[src/rtl/intr_ctrl_if.sv]
// Bundle between the interrupt controller and its peripheral/cpu side.
// slave: the controller. master: whoever drives events, mask and ack.
interface intr_ctrl_if #(
    parameter int unsigned N_SRC   = 4,
    parameter int unsigned CAUSE_W = 2
);
    logic [N_SRC-1:0]   src;
    logic [N_SRC-1:0]   mask;
    logic               timer_en;
    logic               ack;
    logic               ovf_clr;
    logic               irq;
    logic [CAUSE_W-1:0] cause;
    logic [N_SRC-1:0]   pending;
    logic [N_SRC-1:0]   ovf;

    modport master (
        output src, mask, timer_en, ack, ovf_clr,
        input  irq, cause, pending, ovf
    );

    modport slave (
        input  src, mask, timer_en, ack, ovf_clr,
        output irq, cause, pending, ovf
    );
endinterface

[src/rtl/intr_ctrl.sv]
// Interrupt controller: latches peripheral and timer events, presents the lowest
// pending enabled source to the cpu and retires it on a rising ack edge.
module intr_ctrl #(
    parameter int unsigned N_SRC        = 4,
    parameter int unsigned CAUSE_W      = 2,
    parameter int unsigned TIMER_PERIOD = 1000
) (
    input logic       clk,
    input logic       reset,
    intr_ctrl_if.slave bus
);
    localparam int unsigned CntW = $clog2(TIMER_PERIOD);

    typedef enum logic [1:0] {StIdle, StReq, StHold} state_e;

    state_e             state_q, state_d;
    logic               irq_q, irq_d;
    logic [CAUSE_W-1:0] cause_q, cause_d;
    logic [N_SRC-1:0]   pending_q, pending_d;
    logic [N_SRC-1:0]   ovf_q, ovf_d;
    logic [CntW-1:0]    cnt_q, cnt_d;
    logic               ack_q;

    logic               tick;
    logic               ack_rise;
    logic [N_SRC-1:0]   ev;
    logic [N_SRC-1:0]   clr;
    logic [N_SRC-1:0]   req;
    logic [CAUSE_W-1:0] low_idx;

    always_comb begin
        tick = bus.timer_en && (cnt_q == CntW'(TIMER_PERIOD - 1));
        if (!bus.timer_en || tick) begin
            cnt_d = '0;
        end else begin
            cnt_d = cnt_q + CntW'(1);
        end
    end

    always_comb begin
        // Timer shares the top source; a coincident external pulse is one event.
        ev            = bus.src;
        ev[N_SRC-1]   = bus.src[N_SRC-1] | tick;
        ack_rise      = bus.ack & ~ack_q;
        req           = pending_q & bus.mask;

        low_idx = '0;
        for (int i = N_SRC - 1; i >= 0; i--) begin
            if (req[i]) begin
                low_idx = CAUSE_W'(i);
            end
        end

        clr = '0;
        for (int i = 0; i < N_SRC; i++) begin
            clr[i] = (state_q == StReq) && ack_rise && (cause_q == CAUSE_W'(i));
        end

        pending_d = (pending_q & ~clr) | ev;
        ovf_d     = (bus.ovf_clr ? '0 : ovf_q) | (ev & pending_q & ~clr);

        state_d = state_q;
        irq_d   = irq_q;
        cause_d = cause_q;
        unique case (state_q)
            StIdle: begin
                if (|req) begin
                    state_d = StReq;
                    irq_d   = 1'b1;
                    cause_d = low_idx;
                end else begin
                    irq_d = 1'b0;
                end
            end
            StReq: begin
                if (ack_rise) begin
                    state_d = StHold;
                    irq_d   = 1'b0;
                end
            end
            StHold: begin
                irq_d = 1'b0;
                if (!bus.ack) begin
                    state_d = StIdle;
                end
            end
            default: begin
                state_d = StIdle;
                irq_d   = 1'b0;
            end
        endcase
    end

    always_ff @(posedge clk or negedge reset) begin
        if (!reset) begin
            state_q   <= StIdle;
            irq_q     <= 1'b0;
            cause_q   <= '0;
            pending_q <= '0;
            ovf_q     <= '0;
            cnt_q     <= '0;
            ack_q     <= 1'b0;
        end else begin
            state_q   <= state_d;
            irq_q     <= irq_d;
            cause_q   <= cause_d;
            pending_q <= pending_d;
            ovf_q     <= ovf_d;
            cnt_q     <= cnt_d;
            ack_q     <= bus.ack;
        end
    end

    assign bus.irq     = irq_q;
    assign bus.cause   = cause_q;
    assign bus.pending = pending_q;
    assign bus.ovf     = ovf_q;
endmodule

[src/flat_wrapper.sv]
// flat-port wrapper written by rule: the top's interface ports become plain ports
module intr_ctrl_flat 
#(
    parameter int unsigned N_SRC        = 4,
    parameter int unsigned CAUSE_W      = 2,
    parameter int unsigned TIMER_PERIOD = 1000
)
  (clk, reset, bus_src, bus_mask, bus_timer_en, bus_ack, bus_ovf_clr, bus_irq, bus_cause, bus_pending, bus_ovf);
  intr_ctrl_if #(.N_SRC(N_SRC), .CAUSE_W(CAUSE_W)) bus_i ();
  input logic clk;
  input logic reset;
  input wire logic [$bits(bus_i.src)-1:0] bus_src;
  input wire logic [$bits(bus_i.mask)-1:0] bus_mask;
  input wire logic [$bits(bus_i.timer_en)-1:0] bus_timer_en;
  input wire logic [$bits(bus_i.ack)-1:0] bus_ack;
  input wire logic [$bits(bus_i.ovf_clr)-1:0] bus_ovf_clr;
  output wire logic [$bits(bus_i.irq)-1:0] bus_irq;
  output wire logic [$bits(bus_i.cause)-1:0] bus_cause;
  output wire logic [$bits(bus_i.pending)-1:0] bus_pending;
  output wire logic [$bits(bus_i.ovf)-1:0] bus_ovf;
  assign bus_i.src = bus_src;
  assign bus_i.mask = bus_mask;
  assign bus_i.timer_en = bus_timer_en;
  assign bus_i.ack = bus_ack;
  assign bus_i.ovf_clr = bus_ovf_clr;
  assign bus_irq = bus_i.irq;
  assign bus_cause = bus_i.cause;
  assign bus_pending = bus_i.pending;
  assign bus_ovf = bus_i.ovf;
  intr_ctrl #(.N_SRC(N_SRC), .CAUSE_W(CAUSE_W), .TIMER_PERIOD(TIMER_PERIOD)) u_core (.clk(clk), .reset(reset), .bus(bus_i));
endmodule
[config.mk]
export PLATFORM = ihp-sg13g2
export DESIGN_NAME = intr_ctrl_flat
export DESIGN_NICKNAME = d
export VERILOG_FILES = /design/src/rtl/intr_ctrl_if.sv /design/src/rtl/intr_ctrl.sv /design/src/flat_wrapper.sv
export SDC_FILE = /design/constraint.sdc
export NUM_CORES = 1
export LEC_CHECK = 0
export BUFFER_PORTS_ARGS = -buffer_cell sg13g2_buf_2
export CAP_MARGIN = 10
export CORE_MARGIN = 20
export CORE_UTILIZATION = 40
export CTS_BUF_LIST = sg13g2_buf_8
export DETAILED_ROUTE_END_ITERATION = 8
export PLACE_DENSITY = 0.62
export SYNTH_ARGS = -nofsm -noshare
export SYNTH_HDL_FRONTEND = slang
export SYNTH_SLANG_ARGS = --single-unit
[constraint.sdc]
create_clock -name clk -period 1.7 [get_ports clk]
set_clock_uncertainty 0.15 [all_clocks]
set_input_delay 0.34 -clock clk [delete_from_list [all_inputs] [get_ports clk]]
set_output_delay 0.34 -clock clk [all_outputs]
set_load 0.1 [all_outputs]
Yosys cells after proc, flatten, opt, wreduce, memory -nomap -nowiden --
Index checks and enable logic that the tools add are counted.
Cells by class: bitwise operators 10, $add $sub $neg 1, equal/unequal tests 9, muxes and demuxes 13, reductions and logical operators 13
Operator list (count):
- 4-bit AND | 4
- 2-bit 2-to-1 mux | 7
- 10-bit by 1-bit adder with 10-bit output (second input constant) | 1
- 10-bit equality test (second input constant) | 1
- 10-bit 2-to-1 mux | 1
- 4-bit bitwise OR | 2
- 2-bit equality test (second input constant) | 3
- 1-bit logical AND | 6
- 2-bit case mux with 3 select lines | 1
- 2-bit by 1-bit equality test with 1-bit output (second input constant) | 2
- 2-bit logical NOT | 2
- 4-bit 2-to-1 mux | 1
- 2-bit by 1-bit inequality test with 1-bit output (second input constant) | 2
- 4-bit inverter | 1
- 4-bit OR reduction | 1
- 3-bit AND reduction | 1
- 1-bit 2-to-1 mux | 2
- 2-bit inequality test (second input constant) | 1
- 1-bit case mux with 2 select lines | 1
- 2-bit AND reduction | 1
- 1-bit AND | 1
- 1-bit logical NOT | 1
- 1-bit logical OR | 1
- 1-bit inverter | 1
- 1-bit bitwise OR | 1
Storage, ports and cells: output and inout bits 11, word-level logic and storage cells 53, bits in registers 24, input port bits 13

Longest topological paths before layout --
Gate-level depths: netlist of run 1.
depth in word-level cells 7, gate-level depth with buffers 4, mapped depth without buffers 4

Worst setup path before layout of run 1 --
OpenSTA, ideal clock, no wires.
kind register -> register, from register u_core.pending_q[3], in the netlist u_core.bus.pending[3], to register u_core.cause_q[0], in the netlist u_core.bus.cause[0], path slack 0.482 ns, library setup time 0.124 ns, clock period less this slack 1.218 ns, buffers on the path 0, arrival time 0.944 ns, required time 1.426 ns, cell stages (with the launch flop) 5, cell sequence dfrbpq_1 -> a22oi_1 -> nand2_1 -> nand3b_1 -> mux2_1
Between the ends: word-level cells in the longest chain between the ends 5, elaborated cells on any way between the ends 7, those cells by class mux: 4; bitwise: 1; reduce/logical: 2
RTL lines:
- from (decl) | line intr_ctrl.sv:19 | logic [N_SRC-1:0] pending_q, pending_d;
- from (signal assigned) | line intr_ctrl.sv:107 | pending_q <= pending_d;
- 4-bit AND (*) | line intr_ctrl.sv:45 | req = pending_q & bus.mask;
- 2-bit 2-to-1 mux (4 in series) | line intr_ctrl.sv:49 | if (req[i]) begin
- to (signal assigned) | line intr_ctrl.sv:106 | cause_q <= cause_d;
- to (decl) | line intr_ctrl.sv:18 | logic [CAUSE_W-1:0] cause_q, cause_d;
Every way passes the cells marked *; elsewhere a longest branch is shown, timed or not. A chain may end at the register's enable or synchronous reset.

Final worst setup path of run 1 --
from register u_core.state_q[0], to register u_core.ovf_q[2], in the netlist u_core.bus.ovf[2]
Between the ends: word-level cells in the longest chain between the ends 6
RTL lines:
- from (decl) | line intr_ctrl.sv:16 | state_e state_q, state_d;
- from (signal assigned) | line intr_ctrl.sv:96 | state_q <= StIdle;
- from (signal assigned) | line intr_ctrl.sv:104 | state_q <= state_d;
- 2-bit by 1-bit equality test with 1-bit output | line intr_ctrl.sv:56 | clr[i] = (state_q == StReq) && ack_rise && (cause_q == CAUSE_W'(i));
- 1-bit logical AND (2 in series) | line intr_ctrl.sv:56
- 4-bit inverter | line intr_ctrl.sv:60 | ovf_d = (bus.ovf_clr ? '0 : ovf_q) | (ev & pending_q & ~clr);
- 4-bit AND | line intr_ctrl.sv:60
- 4-bit bitwise OR | line intr_ctrl.sv:60
- via u_core.ovf_d[2] | line intr_ctrl.sv:20 | logic [N_SRC-1:0] ovf_q, ovf_d;
- to (signal assigned) | line intr_ctrl.sv:108 | ovf_q <= ovf_d;
- to (decl) | line intr_ctrl.sv:20
The timed path passes the listed nets, and every way through them passes these cells.

==> run_results.csv, run 1 <==
group,metric,value,unit
cells_and_area,syn_to_final_growth,17.4,%
synth,ys_ff_latch,24,
outcome,status,"finished, final reports clean",
cts,htreeDepth,2,
synth,ys_warn_count,1,
drt,firstDrtPassIters,4,
floorplanning,initial_core_util,42.6,%
synth,yosysSeqAreaShare,56.7,%
placed_design,place_inst,150,
drt,totalWireLength,3550,um
timing,hold_viol_final,0,
global_route,grt-ovfl-total,0,
synth,synth_nets,135,
global_route,grt_pass1_vias,984,
cts,cts_tree,"done",
floorplanning,core_area,0.00487,sq mm
cts,cts.clk_slew.worst_paths,30,ps
placed_design,numPortBuffers,23,
timing,finalCritPeriodShare,64.4,%
power_and_ir_drop,ir_worst_vdd,6.08,mV
cells_and_area,antenna_cells,0,
setup_path,path_max_fanout,8,
cts,clk_latency,140,ps
timing,rsz0062_at_grt,"false",
floorplanning,row_count,18,
floorplanning,die_y,112,um
cells_and_area,drive_gt1_share,18.7,%
cts,cts_inserted_buffers,5,
drt,wl_metal4,39,um
drt,vias_per_cell,6.06,
placed_design,hpwl,2830,um
drt,wl_per_cell,22.9,um
cts,cts_buffer_depth,2,
setup_path,critPathLaunchType,"flip-flop",
cells_and_area,fillers,289,
setup_path,arrival,960,ps
floorplanning,die_area,0.0125,sq mm
cts,ctsRootBufferMaster,"buf_8",
power_and_ir_drop,power_density,603,mW/mm^2
cells_and_area,layout.cells.non_filler,155,
global_route,grt_max_degree,9,
job,maxCapViolations,0,
cts,holdBufCountCts,0,
cells_and_area,finalNetCount,170,
global_route,track_usage,4.24,%
floorplanning,pin_count,24,
power_and_ir_drop,total_power,0.00147,W
placed_design,place.gp.congestion,0.487,
cts,clock-sinks,24,
global_route,grt_pass1_wl,5880,um
drt,wl_metal2,1910,um
cells_and_area,final_cell_mix,"dfrbpq_1, buf_2, o21ai_1, nand2_1, nor2_1",
worst_hold_path,hold_class,"flip-flop to flip-flop",
floorplanning,n_tap_cell,0,
setup_path,critPathKind,"flip-flop to flip-flop",
setup_path,endpoint_kind,"flip-flop",
drt,drt-initial-drc-count,39,
cts,postCtsSetupBuffers,0,
timing,relSlewSlack,91.1,%
drt,drc,0,
floorplanning,die_w,112,um
drt,metal3WireLength,1600,um
drt,ant_nets,0,
power_and_ir_drop,leakage,162,nW
timing,setup_viol,0,
synth,syn_inst,122,
timing,tightestPinTransition,223,ps
drt,via_count,939,
synth,ys_types,24,
timing,fmax,913,MHz
synth,syn_area,0.00207,sq mm
timing,tns,0,ps
timing,drv_fanout,0,
global_route,antenna_found_initial,0,
setup_path,cp_data_required_time,1560,ps
cells_and_area,final_common_cell,"dfrbpq_1",
synth,avgSynthCellArea,17.0,sq um
timing,slew_violations,0,
timing,fin_crit,1100,ps
cts,post_cts_resized,0,
Yosys cell counts:
cell type	n	area, sq um
a21oi_1	9	81.6
a221oi_1	1	14.5
a22oi_1	4	43.4
and2_1	4	36.3
and3_1	1	12.7
and3_2	1	12.7
and4_1	1	14.5
buf_2	1	9.07
dfrbpq_1	24	1180
inv_1	9	49.0
mux2_1	1	18.1
nand2_1	12	87.1
nand2b_1	4	36.3
nand3_1	7	63.5
nand3b_1	3	38.1
nand4_1	4	43.5
nor2_1	10	72.6
nor2b_1	3	27.2
nor3_1	3	27.2
o21ai_1	14	127
or3_1	2	25.4
or4_1	1	14.5
xnor2_1	1	14.5
xor2_1	2	29.0
logic make-up after synthesis:
kind of cell | count (synthesis) | synth area share, %
buffers and inverters | 10 | 2.80
AO/OA/AOI/OAI | 28 | 12.9
flip-flops | 24 | 56.7
XOR/XNOR | 3 | 2.10
multiplexers | 1 | 0.875
AND/OR/NAND/NOR | 56 | 24.7
layout make-up:
cell class                 count  area (sq um)  area share [%]
clock buffer                   5           118            4.84
inverter                       9          49.0            2.01
multi-input combinational     88           840            34.5
sequential                    24          1180            48.3
timing repair buffer          29           252            10.4
sequential cells by signal, summed over array words and instances (netlist names):
signal and count:
u_core.state_q 2, u_core.cnt_q 10, u_core.ack_q 1, u_core.bus.cause 2, u_core.bus.irq 1, u_core.bus.pending 4, u_core.bus.ovf 4
worst max-delay path, stage by stage (launching register included):
cell      delay, ps
dfrbpq_1        180
buf_1           140
nand4_1         200
o21ai_1         190
o21ai_1         100
stage by stage:
stage / area (sq um) / setup slack (ps) / hold slack [ps] / util (%)
detailed placement: 2320 / 497 / 112 / 47.6
CTS: 2430 / 596 / 121 / 50.0
global placement: 2320 / 520 / 103 / 47.6
global route: 2430 / 536 / 150 / 50.0
floorplan: 2070 / 482 / 131 / -
finish: 2430 / 604 / 118 / 50.0
layer usage:
layer | up-vias | part of all wire, % | track usage, %
Metal5 | - | 0 | 0
Metal4 | 0 | 1.1 | 0
Metal3 | 10 | 45 | 7.16
Metal2 | 413 | 54 | 10.2
Metal1 | 516 | - | -
power by group:
part / switching, W / internal [W]
combinational: 0.000207 / 0.0000638
sequential: 0.0000315 / 0.000817
clock: 0.000132 / 0.000217
path summary, 6_finish.rpt:
kind	endpoint	slack [ps]	cells after the start	from
setup / recovery	u_core.bus.ovf[2]	600	4	u_core.state_q[0]
hold / removal	u_core.bus.irq	120	1	u_core.state_q[0]
setup reg to reg	u_core.bus.ovf[2]	600	4	u_core.state_q[0]
hold reg to reg	u_core.bus.irq	120	1	u_core.state_q[0]
max in group asynchronous	u_core.bus.irq	870	2	reset
min in group asynchronous	u_core.bus.pending[3]	260	1	reset
(Power assumes the default switching activity.)
==> run 2: changes to the inputs <==
clock period = 1.1 ns   (was 1.7 ns; I/O delays follow)
==> run_results.csv, run 2 (synthesis gave the netlist of run 1 again) <==
group,metric,value,unit
timing,drv_fanout,0,
setup_path,ff2ff_setup_slack,90,ps
cts,cts_tree,"done",
cells_and_area,antenna_cells,0,
power_and_ir_drop,leakage,160,nW
placed_design,numPortBuffers,23,
cells_and_area,finalNetCount,175,
setup_path,path_cells,"and3_2, and3_1, nand4_1, a21oi_1",
setup_path,cpLargestDelayFamily,"simple AND/OR/NAND/NOR gates",
floorplanning,die_area,0.0125,sq mm
job,maxCapViolations,0,
floorplanning,n_tap_cell,0,
setup_path,rr_worst_depth,4,
worst_hold_path,min-delay-start,"bus_ack",
global_route,grt_pass1_wl,5830,um
cells_and_area,layout.cells.non_filler,163,
global_route,track_usage,4.29,%
floorplanning,core_area,0.00487,sq mm
worst_hold_path,hold_class,"input pin to flip-flop",
global_route,grt_pass1_vias,989,
cts,clock-sinks,24,
setup_path,critPathLaunchType,"flip-flop",
timing,tns,0,ps
drt,ant_nets,0,
timing,finalCritPeriodShare,92.1,%
setup_path,critPathKind,"flip-flop to flip-flop",
worst_hold_path,hold_path_depth,1,
cells_and_area,largest_register_ffs,10,
global_route,antenna_found_initial,0,
timing,rsz0062_at_grt,"false",
cts,cts_inserted_buffers,5,
cts,ctsRootBufferMaster,"buf_8",
setup_path,cp_data_required_time,970,ps
cts,cts_buffer_depth,2,
placed_design,place_inst,153,
drt,totalWireLength,3680,um
timing,fin_crit,1010,ps
drt,wl_per_cell,22.6,um
floorplanning,die_y,112,um
cells_and_area,drive_gt1_share,22.1,%
drt,drt-initial-drc-count,76,
placed_design,hpwl,2910,um
cells_and_area,final_common_cell,"buf_2",
setup_path,r2r-end,"u_core.cnt_q[8]",
cells_and_area,syn_to_final_growth,20.6,%
drt,via_count,1011,
setup_path,path_buf_inv,0,
cts,post_cts_resized,0,
drt,drc,0,
placed_design,place.gp.congestion,0.528,
setup_path,path_max_fanout,3,
floorplanning,initial_core_util,42.6,%
floorplanning,row_count,18,
drt,vias_per_cell,6.20,
setup_path,reg2reg_from,"u_core.cnt_q[2]",
setup_path,endpoint_kind,"flip-flop",
cts,htreeDepth,2,
global_route,grt_max_degree,9,
cts,clk_latency,140,ps
timing,fmax,987,MHz
floorplanning,die_w,112,um
cells_and_area,final_cell_mix,"buf_2, dfrbpq_1, o21ai_1, inv_1, nand2_1",
drt,firstDrtPassIters,4,
floorplanning,pin_count,24,
timing,slew_violations,0,
outcome,status,"finished, final reports clean",
setup_path,arrival,880,ps
cts,cts.clk_slew.worst_paths,30,ps
cells_and_area,regMostFlops,"u_core.cnt_q",
global_route,grt-ovfl-total,0,
power_and_ir_drop,ir_worst_vdd,10.0,mV
worst_hold_path,hold_end,"u_core.ack_q",
timing,hold_viol_final,0,
timing,tightestPinTransition,219,ps
timing,relSlewSlack,91.3,%
power_and_ir_drop,power_density,919,mW/mm^2
setup_path,slowest_delay,210,ps
setup_path,cpMaxStageDelayCell,"dfrbpq_1",
timing,setup_viol,0,
-- run 2: area by class of cell --
| cell class | instances | area, sq um |
|---|---|---|
| fill | 287 | 2370 |
| clock buffer | 5 | 118 |
| multi-input combinational | 88 | 840 |
| clock inverter | 3 | 16.3 |
| timing repair buffer | 34 | 294 |
| inverter | 9 | 49.0 |
| sequential | 24 | 1180 |
-- run 2: worst max path at each step --
stage                             start                 to  slack [ps]  depth (start not counted)
finish                  u_core.cnt_q[2]    u_core.cnt_q[8]          90                          4
global route            u_core.cnt_q[3]  u_core.bus.ovf[3]          10                          4
CTS                     u_core.cnt_q[2]    u_core.cnt_q[8]          50                          4
detailed placement         bus_timer_en  u_core.bus.ovf[3]          30                          5
global placement           bus_timer_en  u_core.bus.ovf[3]          30                          5
floorplan           u_core.bus.cause[0]  u_core.bus.ovf[3]           2                          3
-- run 2: metrics by stage --
stage / utilization, % / setup slack [ps] / instance area (sq um) / total power [W] / hold WS (ps)
2_1_floorplan: - / 2.17 / 2080 / 0.00163 / 102
3_3_place_gp: 48.3 / 28.5 / 2350 / 0.00174 / 128
3_5_place_dp: 48.3 / 26.0 / 2350 / 0.00175 / 133
4_1_cts: 51.0 / 50.9 / 2480 / 0.00232 / 36.0
5_1_grt: 51.4 / 10.0 / 2500 / 0.00238 / 33.5
6_report: 51.4 / 86.7 / 2500 / 0.00230 / 40.7
-- run 2: report_power, final --
part | switching (W) | internal [W] | total (W)
logic | 0.000320 | 0.000102 | 0.000422
registers | 0.0000468 | 0.00127 | 0.00131
clock network | 0.000220 | 0.000344 | 0.000564
-- run 2: what timing repair did --
action,CTS,global route
hold buffers,0,0
setup buffers,0,2
endpoints found under the setup margin,0,3
-- run 2: per-layer routing --
| layer | up-vias | routed length (um) | share of wire (%) | global-route usage (%) |
|---|---|---|---|---|
| Metal1 | 530 | - | - | - |
| Metal2 | 462 | 1860 | 51 | 10.7 |
| Metal3 | 19 | 1760 | 48 | 6.98 |
| Metal4 | 0 | 58 | 1.6 | 0 |
| Metal5 | - | 0 | 0 | 0 |
==> run 3: changes to the inputs <==
CORE_UTILIZATION = 34   (was 40)
PLACE_DENSITY = 0.54   (was 0.62)
==> run_results.csv, run 3 (synthesis gave the netlist of run 1 again) <==
group,metric,value,unit
placed_design,pre_cts_ws,44.5,ps
cts,cts_tree,"done",
cells_and_area,largest_register_ffs,10,
timing,fin_crit,1040,ps
cells_and_area,drive_gt1_share,22.8,%
setup_path,reg2reg_from,"u_core.cnt_q[2]",
timing,finalCritPeriodShare,95.0,%
global_route,grt-ovfl-total,0,
cells_and_area,layout.cells.non_filler,162,
cts,clk_latency,140,ps
cells_and_area,finalNetCount,174,
cts,cts_inserted_buffers,5,
timing,fmax,957,MHz
setup_path,cp_data_required_time,960,ps
cts,ctsRootBufferMaster,"buf_8",
floorplanning,n_tap_cell,0,
placed_design,hpwl,2850,um
power_and_ir_drop,power_density,915,mW/mm^2
floorplanning,core_area,0.00558,sq mm
global_route,grt_pass1_vias,1005,
timing,relSlewSlack,91.1,%
drt,vias_per_cell,5.81,
drt,totalWireLength,3660,um
timing,slew_violations,0,
timing,setup_viol,0,
global_route,grt_pass1_wl,5950,um
drt,wl_per_cell,22.6,um
timing,hold_viol_final,0,
setup_path,path_max_fanout,5,
global_route,gr-usage-metal3,6.14,%
drt,drt-initial-drc-count,21,
cts,cts_buffer_depth,2,
floorplanning,die_w,118,um
setup_path,critPathKind,"flip-flop to flip-flop",
cells_and_area,antenna_cells,0,
cells_and_area,fillers,347,
drt,firstDrtPassIters,4,
floorplanning,initial_core_util,37.1,%
global_route,use_metal4,0,%
cells_and_area,syn_to_final_growth,20.6,%
drt,ant_nets,0,
cts,holdBufCountCts,0,
global_route,antenna_found_initial,0,
setup_path,rr_worst_depth,4,
setup_path,endpoint,"u_core.cnt_q[8]",
global_route,gr-usage-metal2,9.76,%
floorplanning,die_area,0.0139,sq mm
cells_and_area,regMostFlops,"u_core.cnt_q",
setup_path,endpoint_kind,"flip-flop",
placed_design,numPortBuffers,23,
drt,drc,0,
placed_design,place_inst,152,
cells_and_area,final_cell_mix,"buf_2, dfrbpq_1, o21ai_1, inv_1, nand2_1",
setup_path,arrival,910,ps
global_route,grt_max_degree,9,
timing,tightestPinTransition,224,ps
drt,via_count,942,
setup_path,critPathLaunchType,"flip-flop",
placed_design,place.gp.congestion,0.486,
timing,drv_fanout,0,
cts,clock-sinks,24,
job,maxCapViolations,0,
worst_hold_path,hold_class,"input pin to flip-flop",
global_route,track_usage,3.86,%
floorplanning,die_y,118,um
timing,timing.final.ws_setup,55.5,ps
floorplanning,row_count,19,
power_and_ir_drop,leakage,204,nW
cts,htreeDepth,2,
outcome,status,"finished, final reports clean",
floorplanning,pin_count,24,
setup_path,crit_start,"u_core.cnt_q[2]",
power_and_ir_drop,ir_worst_vdd,11.8,mV
global_route,grt-busiest-layer,"Metal2",
cts,cts.clk_slew.worst_paths,30,ps
cells_and_area,final_common_cell,"buf_2",
setup_path,ff2ff_setup_slack,60,ps
setup_path,r2r-end,"u_core.cnt_q[8]",
==> run 3: cell types whose count changed in the layout (fill, tap and decap cells not counted), sizes merged <==
cell / change
buf: -1
==> run 3: power by group <==
group	switching, W	internal [W]
clock	0.000212	0.000343
combinational	0.000319	0.000101
sequential	0.0000476	0.00127
==> run 3: worst max-delay path, cell delays in order (launching register included) <==
cell and delay [ps]:
dfrbpq_1 200, and3_2 190, and3_1 170, nand4_1 120, a21oi_1 90
==> run 3: cell type report <==
class	instances	area (sq um)	share of cell area (%)
clock buffers	5	118	4.71
clock inverters	3	16.3	0.653
inverters	9	49.0	1.96
multi-input cells	88	844	33.7
flip-flops and latches	24	1180	47.4
repair buffers	33	290	11.6
==> run 3: how the worst min path moves through the flow <==
stage                            from                end  cells after the start
finish                        bus_ack       u_core.ack_q                      1
floorplan                     bus_ack       u_core.ack_q                      0
global route                  bus_ack       u_core.ack_q                      1
global placement    u_core.bus.ovf[0]  u_core.bus.ovf[0]                      2
CTS                           bus_ack       u_core.ack_q                      1
detailed placement  u_core.bus.ovf[3]  u_core.bus.ovf[3]                      2
==> run 3: routing by layer <==
| metal | wire length [um] | vias to the layer above |
|---|---|---|
| Metal1 | - | 524 |
| Metal2 | 1950 | 414 |
| Metal3 | 1700 | 4 |
| Metal4 | 7 | 0 |
| Metal5 | 0 | - |
==> run 3: what timing repair did <==
action | in CTS | in global routing
endpoints found under the setup margin | 0 | 1
setup buffers | 0 | 2
hold endpoints to repair | 0 | 0
gates resized for setup | 0 | 2
==> run 3: through the flow <==
stage               cell area [sq um]  hold slack [ps]  setup TNS (ps)  utilization, %  total power, W
finish                           2500             42.4               0            44.8         0.00229
global route                     2500             38.3           -3.63            44.8         0.00237
CTS                              2480             37.7               0            44.4         0.00231
detailed placement               2350              131               0            42.0         0.00175
global placement                 2350              129               0            42.0         0.00175
floorplan                        2080              102               0               -         0.00163
